==> src/rtl/hazard_ctrl.sv <==
// Hazard and stall sequencer for the 5-stage core: memory freeze, multi-cycle
// multiply hold, load-use bubble and deferred IF/ID flush on taken branches.
module hazard_ctrl #(
    parameter int REG_W       = 5,
    parameter int MUL_CYCLES  = 4,
    parameter int MEM_TIMEOUT = 255
) (
    input  logic             clk,
    input  logic             rst,
    input  logic [REG_W-1:0] ifid_rs,
    input  logic [REG_W-1:0] ifid_rt,
    input  logic [REG_W-1:0] idex_rt,
    input  logic             idex_memread,
    input  logic             ex_mul,
    input  logic             exmem_memread,
    input  logic             exmem_memwrite,
    input  logic             dmem_ready,
    input  logic             branch_taken,
    output logic             stall,
    output logic             pc_write,
    output logic             ifid_write,
    output logic             idex_write,
    output logic             exmem_bubble,
    output logic             ifid_flush,
    output logic             mem_err,
    output logic [1:0]       ctrl_state
);

    typedef enum logic [1:0] {
        S_RUN      = 2'd0,
        S_MEM_WAIT = 2'd1,
        S_MUL_WAIT = 2'd2
    } state_t;

    localparam int MUL_W = $clog2(MUL_CYCLES);
    localparam logic [MUL_W-1:0] MUL_LOAD = MUL_W'(MUL_CYCLES - 1);
    localparam logic [MUL_W-1:0] MUL_ONE  = MUL_W'(1);
    localparam logic [7:0]       MEM_LIM  = 8'(MEM_TIMEOUT);

    state_t           state, state_nxt;
    logic [MUL_W-1:0] mul_cnt, mul_cnt_nxt;
    logic [7:0]       mem_cnt, mem_cnt_nxt;
    logic             flush_pend, flush_pend_nxt;

    logic freeze;
    logic load_use;
    logic in_mul;
    logic flush_req;
    logic err_set;

    assign freeze    = (exmem_memread | exmem_memwrite) & ~dmem_ready;
    assign load_use  = idex_memread & (idex_rt != '0) &
                       ((idex_rt == ifid_rs) | (idex_rt == ifid_rt));
    assign in_mul    = (state == S_MUL_WAIT);
    assign flush_req = branch_taken | flush_pend;

    // Saturating freeze-length counter; the timeout flag is sticky until reset.
    assign mem_cnt_nxt = freeze ? ((mem_cnt == 8'hFF) ? mem_cnt : mem_cnt + 8'd1) : 8'd0;
    assign err_set     = freeze & (mem_cnt_nxt == MEM_LIM);

    assign ctrl_state = state;

    always_comb begin
        // NOTE: every output and next-state term gets a default first so no latches are inferred.
        stall          = 1'b0;
        pc_write       = 1'b1;
        ifid_write     = 1'b1;
        idex_write     = 1'b1;
        exmem_bubble   = 1'b0;
        ifid_flush     = 1'b0;
        state_nxt      = state;
        mul_cnt_nxt    = mul_cnt;
        flush_pend_nxt = flush_pend;

        if (rst) begin
            stall      = 1'b1;
            pc_write   = 1'b0;
            ifid_write = 1'b0;
            idex_write = 1'b0;
        end else if (freeze) begin
            // Whole pipeline frozen; a multiply keeps its state and count.
            pc_write       = 1'b0;
            ifid_write     = 1'b0;
            idex_write     = 1'b0;
            state_nxt      = in_mul ? S_MUL_WAIT : S_MEM_WAIT;
            flush_pend_nxt = flush_req;
        end else if (in_mul) begin
            pc_write       = 1'b0;
            ifid_write     = 1'b0;
            flush_pend_nxt = flush_req;
            if (mul_cnt == MUL_ONE) begin
                // Last EX cycle: let the product move on to MEM.
                idex_write  = 1'b1;
                state_nxt   = S_RUN;
                mul_cnt_nxt = '0;
            end else begin
                idex_write   = 1'b0;
                exmem_bubble = 1'b1;
                mul_cnt_nxt  = mul_cnt - MUL_ONE;
            end
        end else if (ex_mul) begin
            // First EX cycle of the multiply counts toward MUL_CYCLES.
            pc_write       = 1'b0;
            ifid_write     = 1'b0;
            idex_write     = 1'b0;
            exmem_bubble   = 1'b1;
            state_nxt      = S_MUL_WAIT;
            mul_cnt_nxt    = MUL_LOAD;
            flush_pend_nxt = flush_req;
        end else if (load_use) begin
            stall          = 1'b1;
            pc_write       = 1'b0;
            ifid_write     = 1'b0;
            state_nxt      = S_RUN;
            flush_pend_nxt = flush_req;
        end else begin
            ifid_flush     = flush_req;
            state_nxt      = S_RUN;
            flush_pend_nxt = 1'b0;
        end
    end

    always_ff @(posedge clk) begin
        // NOTE: state registers use non-blocking assignments so all flops update together.
        if (rst) begin
            state      <= S_RUN;
            mul_cnt    <= '0;
            mem_cnt    <= '0;
            flush_pend <= 1'b0;
            mem_err    <= 1'b0;
        end else begin
            state      <= state_nxt;
            mul_cnt    <= mul_cnt_nxt;
            mem_cnt    <= mem_cnt_nxt;
            flush_pend <= flush_pend_nxt;
            mem_err    <= mem_err | err_set;
        end
    end

endmodule
==> config.mk <==
export PLATFORM = asap7
export DESIGN_NAME = hazard_ctrl
export DESIGN_NICKNAME = d
export VERILOG_FILES = /design/src/rtl/hazard_ctrl.sv
export SDC_FILE = /design/constraint.sdc
export NUM_CORES = 1
export LEC_CHECK = 0
export ABC_AREA = 1
export BUFFER_PORTS_ARGS = -buffer_cell BUFx3_ASAP7_75t_R
export CAP_MARGIN = 40
export CORE_MARGIN = 1
export CORE_UTILIZATION = 25
export CORNER = BC
export CTS_CLUSTER_DIAMETER = 5
export CTS_CLUSTER_SIZE = 24
export DETAILED_ROUTE_END_ITERATION = 10
export MAX_ROUTING_LAYER = M5
export PLACE_DENSITY_LB_ADDON = 0.12
export SYNTH_ARGS = -nofsm -noshare
export SYNTH_HDL_FRONTEND = slang
export SYNTH_SLANG_ARGS = --single-unit
export TNS_END_PERCENT = 5
==> constraint.sdc <==
# times in ps, capacitances in fF
create_clock -name clk -period 170 [get_ports clk]
set_input_delay 34 -clock clk [delete_from_list [all_inputs] [get_ports clk]]
set_output_delay 34 -clock clk [all_outputs]
set_load 2 [all_outputs]
==> results of run 1 <==
flip-flops by register name, summed over array words and instances (netlist names):
| register | count |
|---|---|
| flush_pend | 1 |
| mem_err | 1 |
| ctrl_state | 2 |
| mem_cnt | 8 |
| mul_cnt | 2 |
layout by cell type (no fill, tap or decap), types with 2 or more instances in the layout:
cell,Yosys,layout
NAND2x2,2,3
DFFHQNx1,14,14
NAND2x1,10,9
AOI211x1,4,4
OA21x2,5,5
BUFx3,0,45
AO21x1,4,4
NOR2x2,2,2
OAI21x1,5,5
BUFx2,2,3
INVx1,18,17
AND3x1,3,2
AOI21x1,5,5
NOR3x1,2,2
XNOR2x2,6,6
NOR2x1,12,12
XOR2x2,7,7
through the flow:
| stage | setup WS (ps) | hold WS, ps | setup TNS (ps) |
|---|---|---|---|
| floorplan | -0.249 | 35.4 | -0.249 |
| global placement | -14.9 | 36.3 | -44.1 |
| detailed placement | -15.2 | 36.6 | -44.5 |
| CTS | -33.3 | 19.3 | -154 |
| global route | -35.2 | 20.2 | -168 |
| finish | -30.6 | 20.5 | -138 |
logic make-up after synthesis:
logic type                synth area share, %
DFF                                      29.2
and+or+nand+nor                          27.5
buffers and inverters                    7.08
AOI/OAI and AO/OA                        21.4
xor gates and xnor gates                 14.9
path summary, 6_finish.rpt:
path	slack [ps]	to	start
setup / recovery	-31	exmem_bubble	ctrl_state[1]
hold reg to reg	37	mem_err	mem_err
hold / removal	20	ctrl_state[1]	rst
setup reg to reg	8	mem_err	mem_cnt[1]
metal layers:
layer,part of all wire (%),up-vias
M7,0,-
M3,42,42
M5,5.6,0
M6,0,0
M1,-,451
M4,5.6,12
M2,47,490
where the power goes:
group          internal, mW  total (mW)  switching [mW]  leakage (nW)
clock network        0.0380      0.0825          0.0445         0.217
logic                0.0557      0.0943          0.0386          9.91
registers             0.129       0.133         0.00412          2.28
total                 0.223       0.310          0.0872          12.4
cell type report:
cell class | count | area, um2
fill | 269 | 34.4
multi-input combinational | 76 | 9.10
sequential | 14 | 4.08
timing repair buffer | 45 | 3.94
tap | 54 | 1.57
inverter | 19 | 0.889
clock buffer | 4 | 0.335
worst register-to-register path, stage by stage, from the launching register on:
cell	delay, ps
DFFHQNx1	48
NOR2x2	15
NAND2x2	20
NOR2x2	20
INVx1	12
NAND2x1	10
AOI21x1	12
NAND3x1	9
AOI21x1	9
what timing repair did:
| action | in CTS | in global routing |
|---|---|---|
| setup buffers | 1 | 2 |
| pin swaps | 1 | 2 |
| resized for setup | 1 | 3 |
| endpoints found under the hold margin | 0 | 0 |
| setup endpoints to repair | 6 | 6 |
==> run_results.csv, run 1 <==
group,metric,value,unit
logic_synthesis,yosys_register_bits,14,
critical_path,end_kind,"output port",
final_layout,insertedDiodeCount,0,
hold_path,hold_class,"in2reg",
routing,remaining_drc_errors,0,
critical_path,cp_common_cell,"BUFx3",
hold_path,min_delay_path_depth,3,
logic_synthesis,synthTopCellsByArea,"DFFHQNx1 (29%), XOR2x2 (8.0%), NOR2x1 (7.5%)",
timing,finalWorstPathRequiredPeriod,201,ps
critical_path,crit_family,"buffers and inverters",
power_and_ir_drop,total_power,0.310,mW
clocking,cts_max_path_buffers,2,
routing,wl_m3,105,um
clocking,cts_tree,"done",
routing,drt_pass1_iterations,2,
grt,grt_first_pass_wirelength,424,um
timing,worst_pin_slew,36.1,ps
die,floorplan.initialDensity,25.8,%
routing,drt_iter0_drc,10,
logic_synthesis,synth_cell_type_count,26,
logic_synthesis,syn_area,14.0,um2
die,fp.coreArea,54.3,um2
routing,m2_length,118,um
logic_synthesis,synthTopCellsByCount,"INVx1 (18), DFFHQNx1 (14), NOR2x1 (12)",
die,io_pins,32,
grt,gr_usage_total,4.87,%
logic_synthesis,synth_fp_nets,134,
timing,fmax,4990,MHz
timing,unrepaired_setup_endpoints_after_global_routing,"true",
clocking,cts.root.buffer_cell,"BUFx2",
routing,wire_length_on_m4,14,um
final_layout,layout.nets,182,
place,place_area,19.2,um2
grt,grt_start_max_net_pins,10,
logic_synthesis,seq_area_frac_synth,29.2,%
power_and_ir_drop,power_density,15600,mW/mm2
grt,first_global_vias,1011,
critical_path,worstSetupPathType,"reg2out",
logic_synthesis,netlist.top_cell.by_area,"DFFHQNx1",
run_status,violated_checks,"negative setup slack",
timing,layout_worst_path_cycle_share,118,%
critical_path,worst_r2r_path_depth,8,
die,die_area,89.9,um2
critical_path,slowest_stage,"DFFHQNx1",
logic_synthesis,synth.most_common_cell,"INVx1",
routing,wl_per_cell,1.18,um
timing,final-hold-violation-count,0,
critical_path,data_arrival_time_of_the_worst_path,167,ps
routing,detail_route.wirelength,251,um
clocking,h-tree-depth,1,
power_and_ir_drop,power.static_leakage,12.4,nW
critical_path,data_required_time_at_the_worst_endpoint,136,ps
grt,global_route.overflow_total,0,
timing,pins_over_slew_limit,0,
die,dieWidth,9.48,um
run_status,status,"complete, but fails checks",
grt,m2_usage,8.86,%
place,place_inst,205,
final_layout,layout-drive-gt1-share,49.4,%
die,num_rows,27,
logic_synthesis,synth_cells,111,
place,routabilityCongestion,0.549,
die,die_y,9.48,um
place,hpwlAfterDp,225,um
logic_synthesis,synth.avg_cell_area,0.126,um2
final_layout,stdcell_count,212,
final_layout,post-route-cell-area,19.9,um2
critical_path,startpoint_type,"flip-flop",
critical_path,worstSetupPathDepth,7,
routing,antenna_violating_nets_post_route,0,
routing,detailroute.via_count,995,
critical_path,buffers_inverters_on_critical_path,4,
clocking,path_clk_slew,21,ps
routing,via_per_inst,4.69,
critical_path,cell_chain_critical_path,"INVx2 -> NAND2x2 -> BUFx3 -> AO21x1 -> INVx1 -> AND3x1 -> BUFx3",
clocking,cts_hold_buf,0,
clocking,cts_sinks,14,
place,place.port_buffers,31,
run,count_of_max_cap_constraint_violations,0,
logic_synthesis,synth-main-ff-cell,"DFFHQNx1",
timing,timing.clock.skew,2.80,ps
timing,setup_violations,6,
critical_path,critical_path.max_stage_delay,43,ps
clocking,worstSkewPairLatency,32,ps
logic_synthesis,async_reset_ff_share,0,%
logic_synthesis,area_share_of_the_leading_cell_type_in_the_synthesized_netlist,29.2,%
power_and_ir_drop,worst_ir_drop_vdd,2360,uV
grt,grt-busiest-layer,"M2",
final_layout,flow.area_growth_from_synthesis,42.3,%
clocking,numCtsBuffers,3,
timing,worst_slew_margin_rel,88.7,%
final_layout,layout.core_utilization,36.7,%
critical_path,critPathMaxFanout,3,
grt,grt_use_m3,6.31,%
timing,finalWorstSetupSlack,-30.6,ps
grt,global_route.usage.m4,0.965,%
logic_synthesis,ys.warnings.count,1,
(Power assumes the default switching activity.)
==> run 2, diff against run 1 <==
--- a/config.mk
+++ b/config.mk
@@ -6,5 +6,4 @@
 export NUM_CORES = 1
 export LEC_CHECK = 0
-export ABC_AREA = 1
 export BUFFER_PORTS_ARGS = -buffer_cell BUFx3_ASAP7_75t_R
 export CAP_MARGIN = 40
==> constraint.sdc (replaced) <==
# times in ps, capacitances in fF
create_clock -name clk -period 170 [get_ports clk]
set_input_delay 17 -clock clk [delete_from_list [all_inputs] [get_ports clk]]
set_output_delay 17 -clock clk [all_outputs]
set_load 2 [all_outputs]
==> run_results.csv, run 2 <==
group,metric,value,unit
place,hpwlAfterDp,221,um
logic_synthesis,area_share_of_the_leading_cell_type_in_the_synthesized_netlist,31.0,%
routing,wl_per_cell,1.32,um
die,floorplan.initialDensity,26.1,%
logic_synthesis,synthTopCellsByArea,"DFFHQNx1 (31%), XNOR2x2 (12%), NAND2x1 (4.6%)",
timing,fmax,6090,MHz
die,die_y,9.26,um
final_layout,largest_register,"mem_cnt",
grt,global_route.overflow_total,0,
critical_path,slowest_stage,"DFFHQNx1",
place,place.port_buffers,31,
grt,grt_first_pass_wirelength,446,um
logic_synthesis,synth_cells,100,
critical_path,worstSetupPathType,"reg2out",
routing,detail_route.wirelength,261,um
die,num_rows,26,
routing,antenna_violating_nets_post_route,0,
power_and_ir_drop,power_density,15200,mW/mm2
run,count_of_max_cap_constraint_violations,0,
power_and_ir_drop,power_report.internal_total,0.207,mW
timing,unrepaired_setup_endpoints_after_global_routing,"false",
clocking,numCtsBuffers,3,
final_layout,insertedDiodeCount,0,
logic_synthesis,synth_fp_nets,123,
power_and_ir_drop,p_clk_share,22.0,%
power_and_ir_drop,worst_ir_drop_vdd,2500,uV
routing,remaining_drc_errors,0,
critical_path,critPathMaxFanout,3,
critical_path,critical_path.max_stage_delay,43,ps
timing,timing.clock.skew,1.61,ps
routing,drt_iter0_drc,9,
critical_path,data_arrival_time_of_the_worst_path,147,ps
logic_synthesis,yosys_register_bits,14,
timing,worst_pin_slew,44.5,ps
grt,grt_start_max_net_pins,10,
die,io_pins,32,
power_and_ir_drop,switching_share,27.7,%
power_and_ir_drop,power.static_leakage,12.5,nW
timing,layout_worst_path_cycle_share,96.6,%
place,place_worst_setup_slack,14.0,ps
place,routabilityCongestion,0.537,
power_and_ir_drop,switching_power,0.0792,mW
die,dieWidth,9.26,um
timing,pins_over_slew_limit,0,
place,place_inst,187,
routing,detailroute.via_count,1006,
logic_synthesis,synth.most_common_cell,"DFFHQNx1",
grt,gr_usage_total,5.21,%
final_layout,layout-drive-gt1-share,58.6,%
timing,worst_slew_margin_rel,86.1,%
die,die_area,85.7,um2
logic_synthesis,synth.avg_cell_area,0.132,um2
final_layout,layout.nets,170,
final_layout,most-common-layout-cells,"BUFx3 (46), DFFHQNx1 (13), XNOR2x2 (10), INVx1 (8)",
logic_synthesis,synthTopCellsByCount,"DFFHQNx1 (14), INVx1 (10), XNOR2x2 (10)",
logic_synthesis,syn_area,13.2,um2
logic_synthesis,synth_cell_type_count,26,
final_layout,flow.area_growth_from_synthesis,42.6,%
logic_synthesis,async_reset_ff_share,0,%
clocking,path_clk_slew,18,ps
critical_path,cell_chain_critical_path,"INVx2 -> AND2x4 -> NAND2x2 -> AND4x1 -> BUFx3",
clocking,worstSkewPairLatency,31,ps
timing,finalWorstPathRequiredPeriod,164,ps
clocking,cts.root.buffer_cell,"BUFx2",
routing,via_per_inst,5.11,
timing,final-hold-violation-count,0,
critical_path,end_kind,"output port",
final_layout,nFillCells,253,
power_and_ir_drop,share_comb_of_total_power,31.4,%
logic_synthesis,seq_area_frac_synth,31.0,%
critical_path,startpoint_type,"flip-flop",
clocking,h-tree-depth,1,
logic_synthesis,synth-main-ff-cell,"DFFHQNx1",
critical_path,data_required_time_at_the_worst_endpoint,153,ps
timing,setup_violations,0,
grt,first_global_vias,1078,
logic_synthesis,netlist.top_cell.by_area,"DFFHQNx1",
timing,hold_worst_slack,9.02,ps
clocking,cts_max_path_buffers,2,
die,fp.coreArea,50.4,um2
power_and_ir_drop,sequentialPowerShare,46.6,%
logic_synthesis,ys.warnings.count,1,
clocking,cts_tree,"done",
hold_path,hold_class,"in2reg",
final_layout,largest_reg_flops,8,
run_status,status,"finished, final reports clean",
timing,timing.setup.tns,0,ps
clocking,cts_sinks,14,
timing,finalWorstSetupSlack,5.81,ps
final_layout,layout.cells.most_common,"BUFx3",
routing,drt_pass1_iterations,3,
final_layout,stdcell_count,197,
==> run 2: routing by layer <==
metal,wire [um],GRT usage (%)
M2,92,6.84
M3,129,8.66
M5,26,2.27
M4,12,1.75
M7,0,-
M6,0,-
==> run 2: repair_timing <==
item | in CTS | in global routing
setup buffers | 2 | 4
pin swaps | 2 | 1
resized for setup | 5 | 1
endpoints found under the setup margin | 4 | 4
hold buffers | 1 | 0
hold endpoints to repair | 3 | 0
==> run 2: final cells by class <==
cell class / instances / area, um2 / area share [%]
Clock buffer: 3 / 0.219 / 1.16
Multi-Input combinational cell: 71 / 8.40 / 44.7
Tap cell: 52 / 1.52 / 8.07
Inverter: 10 / 0.467 / 2.48
Timing Repair Buffer: 47 / 4.10 / 21.8
Sequential cell: 14 / 4.10 / 21.8
==> run 2: kinds of logic (layout without fill, tap and decap cells) <==
family                    Yosys count  count (layout)  share of synthesized area (%)
and+or+nand+nor                    33              33                           24.6
AOI/OAI and AO/OA                  25              25                           22.0
DFF                                14              14                           31.0
xor gates and xnor gates           13              13                           15.8
buffers and inverters              15              60                           6.64
==> run 2: critical path: cells and delay by family, from the launching register on <==
kind,cells,cell delay [ps]
buffers and inverters,2,24
AND/OR/NAND/NOR,3,48
flip-flops,1,43
==> run 2: metrics by stage <==
step	power [mW]	area, um2	utilization (%)
after CTS	0.284	18.4	36.5
after detailed placement	0.218	17.8	35.2
after global placement	0.218	17.8	35.2
after global routing	0.295	18.8	37.3
after floorplan	0.188	13.2	-
final	0.286	18.8	37.3
==> run 2: final timing paths <==
path	start	end	slack, ps	depth (start not counted)
min	rst	mem_cnt[7]	9	3
min reg2reg	mem_err	mem_err	46	2
max reg2reg	mem_cnt[4]	mem_err	21	4
max	mul_cnt[0]	exmem_bubble	6	5
==> run 2: power by group through the flow <==
stage | registers, mW | logic, mW | clock network, mW
CTS | 0.133 | 0.0853 | 0.0653
global placement | 0.137 | 0.0804 | 0
global route | 0.133 | 0.0938 | 0.0679
floorplan | 0.138 | 0.0504 | 0
detailed placement | 0.137 | 0.0806 | 0
finish | 0.133 | 0.0900 | 0.0628
==> run 3, diff against run 2 <==
- ABC_AREA: default -> 1
- REMOVE_ABC_BUFFERS: default -> 1
==> run_results.csv, run 3 (same netlist as run 1, synthesis figures left out) <==
group,metric,value,unit
clocking,cts_sinks,14,
final_layout,insertedDiodeCount,0,
final_layout,layout-drive-gt1-share,47.7,%
clocking,h-tree-depth,1,
place,place.port_buffers,31,
power_and_ir_drop,switching_share,27.9,%
timing,fmax,5400,MHz
critical_path,startpoint_type,"flip-flop",
die,die_area,89.9,um2
critical_path,worstSetupPathType,"reg2out",
power_and_ir_drop,switching_power,0.0840,mW
power_and_ir_drop,power_report.internal_total,0.217,mW
clocking,path_clk_slew,21,ps
timing,setup_violations,5,
final_layout,largest_reg_flops,8,
timing,finalWorstPathRequiredPeriod,185,ps
place,routabilityCongestion,0.523,
timing,worst_pin_slew,35.7,ps
clocking,cts_max_path_buffers,2,
critical_path,cell_chain_critical_path,"INVx2 -> NAND2x1 -> AND3x1 -> INVx2 -> OA21x2 -> NOR2x1 -> BUFx3",
clocking,cts_tree,"done",
routing,detail_route.wirelength,265,um
clocking,worstSkewPairLatency,32,ps
power_and_ir_drop,p_clk_share,26.8,%
power_and_ir_drop,worst_ir_drop_vdd,2100,uV
critical_path,data_arrival_time_of_the_worst_path,168,ps
routing,drt_iter0_drc,1,
routing,antenna_violating_nets_post_route,0,
timing,hold_worst_slack,1.27,ps
grt,gr_usage_total,5.19,%
critical_path,cp_common_cell,"INVx2",
timing,timing.setup.tns,-46.9,ps
timing,timing.clock.skew,2.63,ps
final_layout,layout.nets,177,
routing,wl_m3,129,um
die,dieWidth,9.48,um
timing,unrepaired_setup_endpoints_after_global_routing,"true",
critical_path,critPathMaxFanout,4,
timing,final-hold-violation-count,0,
hold_path,hold_class,"in2reg",
die,floorplan.initialDensity,25.8,%
timing,worst_slew_margin_rel,88.8,%
grt,global_route.overflow_total,0,
final_layout,most-common-layout-cells,"BUFx3 (39), INVx1 (15), DFFHQNx1 (14), NOR2x1 (12), NAND2x1 (10)",
clocking,cts.root.buffer_cell,"BUFx2",
power_and_ir_drop,power.static_leakage,11.9,nW
final_layout,flow.area_growth_from_synthesis,37.8,%
run,count_of_max_cap_constraint_violations,0,
timing,layout_worst_path_cycle_share,109,%
timing,pins_over_slew_limit,0,
critical_path,end_kind,"output port",
routing,via_per_inst,5.01,
routing,m2_length,112,um
final_layout,largest_register,"mem_cnt",
routing,wire_length_on_m4,10,um
grt,first_global_vias,1137,
routing,remaining_drc_errors,0,
routing,detailroute.via_count,1038,
run_status,violated_checks,"negative setup slack",
grt,grt_start_max_net_pins,14,
grt,grt_first_pass_wirelength,464,um
place,place_worst_setup_slack,6.58,ps
power_and_ir_drop,total_power,0.301,mW
timing,finalWorstSetupSlack,-15.1,ps
run_status,status,"complete, but fails checks",
power_and_ir_drop,share_comb_of_total_power,29.0,%
critical_path,data_required_time_at_the_worst_endpoint,153,ps
critical_path,critical_path.max_stage_delay,44,ps
final_layout,layout.cells.most_common,"BUFx3",
critical_path,slowest_stage,"DFFHQNx1",
place,place_inst,199,
routing,wl_per_cell,1.28,um
final_layout,stdcell_count,207,
routing,drt_pass1_iterations,2,
die,fp.coreArea,54.3,um2
power_and_ir_drop,power_density,15600,mW/mm2
place,hpwlAfterDp,227,um
power_and_ir_drop,sequentialPowerShare,44.2,%
clocking,numCtsBuffers,3,
die,io_pins,32,
die,num_rows,27,
die,die_y,9.48,um
## run 3: cell count changes in the layout (fill, tap and decap cells not counted), moves of 4 or more
cell / previous run / this run
NAND2x1: 6 / 10
XNOR2x2: 10 / 6
BUFx3: 46 / 39
INVx1: 8 / 15
NOR2x1: 4 / 12
XOR2x2: 3 / 7
## run 3: final timing paths
| check | start | endpoint | slack [ps] | cells past startpoint |
|---|---|---|---|---|
| max | ctrl_state[1] | idex_write | -15 | 7 |
| min | rst | mul_cnt[1] | 1 | 2 |
| max reg2reg | mem_cnt[1] | mem_err | 9 | 8 |
| min reg2reg | mem_err | mem_err | 37 | 1 |
## run 3: final cells by class
type                       count  area, um2
inverter                      19      0.889
sequential                    14       4.08
fill                         284       35.0
tap                           54       1.57
clock buffer                   4      0.335
timing repair buffer          40       3.48
multi-input combinational     76       8.92
## run 3: routing by layer
metal,vias to the layer above,part of all wire [%],global-route usage [%]
M1,441,-,-
M2,541,42,8.63
M3,38,49,7.77
M4,18,3.8,1.24
M5,0,4.9,1.82
M6,0,0,-
M7,-,0,-
## run 3: power groups by stage
| stage | registers (mW) | logic (mW) | clock network (mW) |
|---|---|---|---|
| 6_report | 0.133 | 0.0871 | 0.0807 |
| 5_1_grt | 0.133 | 0.0908 | 0.0854 |
| 4_1_cts | 0.133 | 0.0866 | 0.0826 |
| 3_5_place_dp | 0.138 | 0.0829 | 0 |
| 3_3_place_gp | 0.138 | 0.0826 | 0 |
| 2_1_floorplan | 0.138 | 0.0487 | 0 |
## run 3: critical path, delay by kind of cell, from the launching register on
family | cells | cell delay [ps]
flip-flops | 1 | 44
AND/OR/NAND/NOR | 3 | 41
buffers and inverters | 3 | 34
AO/OA/AOI/OAI | 1 | 17
## run 3: repair_timing
action / 4_1_cts / 5_1_grt
endpoints found under the hold margin: 1 / 0
hold buffers: 1 / 0
resized for setup: 2 / 1
setup endpoints to repair: 5 / 7
pin swaps: 2 / 3
setup buffers: 2 / 1
## run 3: per-stage QoR
stage	util [%]	cell area (um2)
4_1_cts	35.3	19.2
3_5_place_dp	34.2	18.6
6_report	35.5	19.3
3_3_place_gp	34.2	18.6
5_1_grt	35.5	19.3
2_1_floorplan	-	13.9
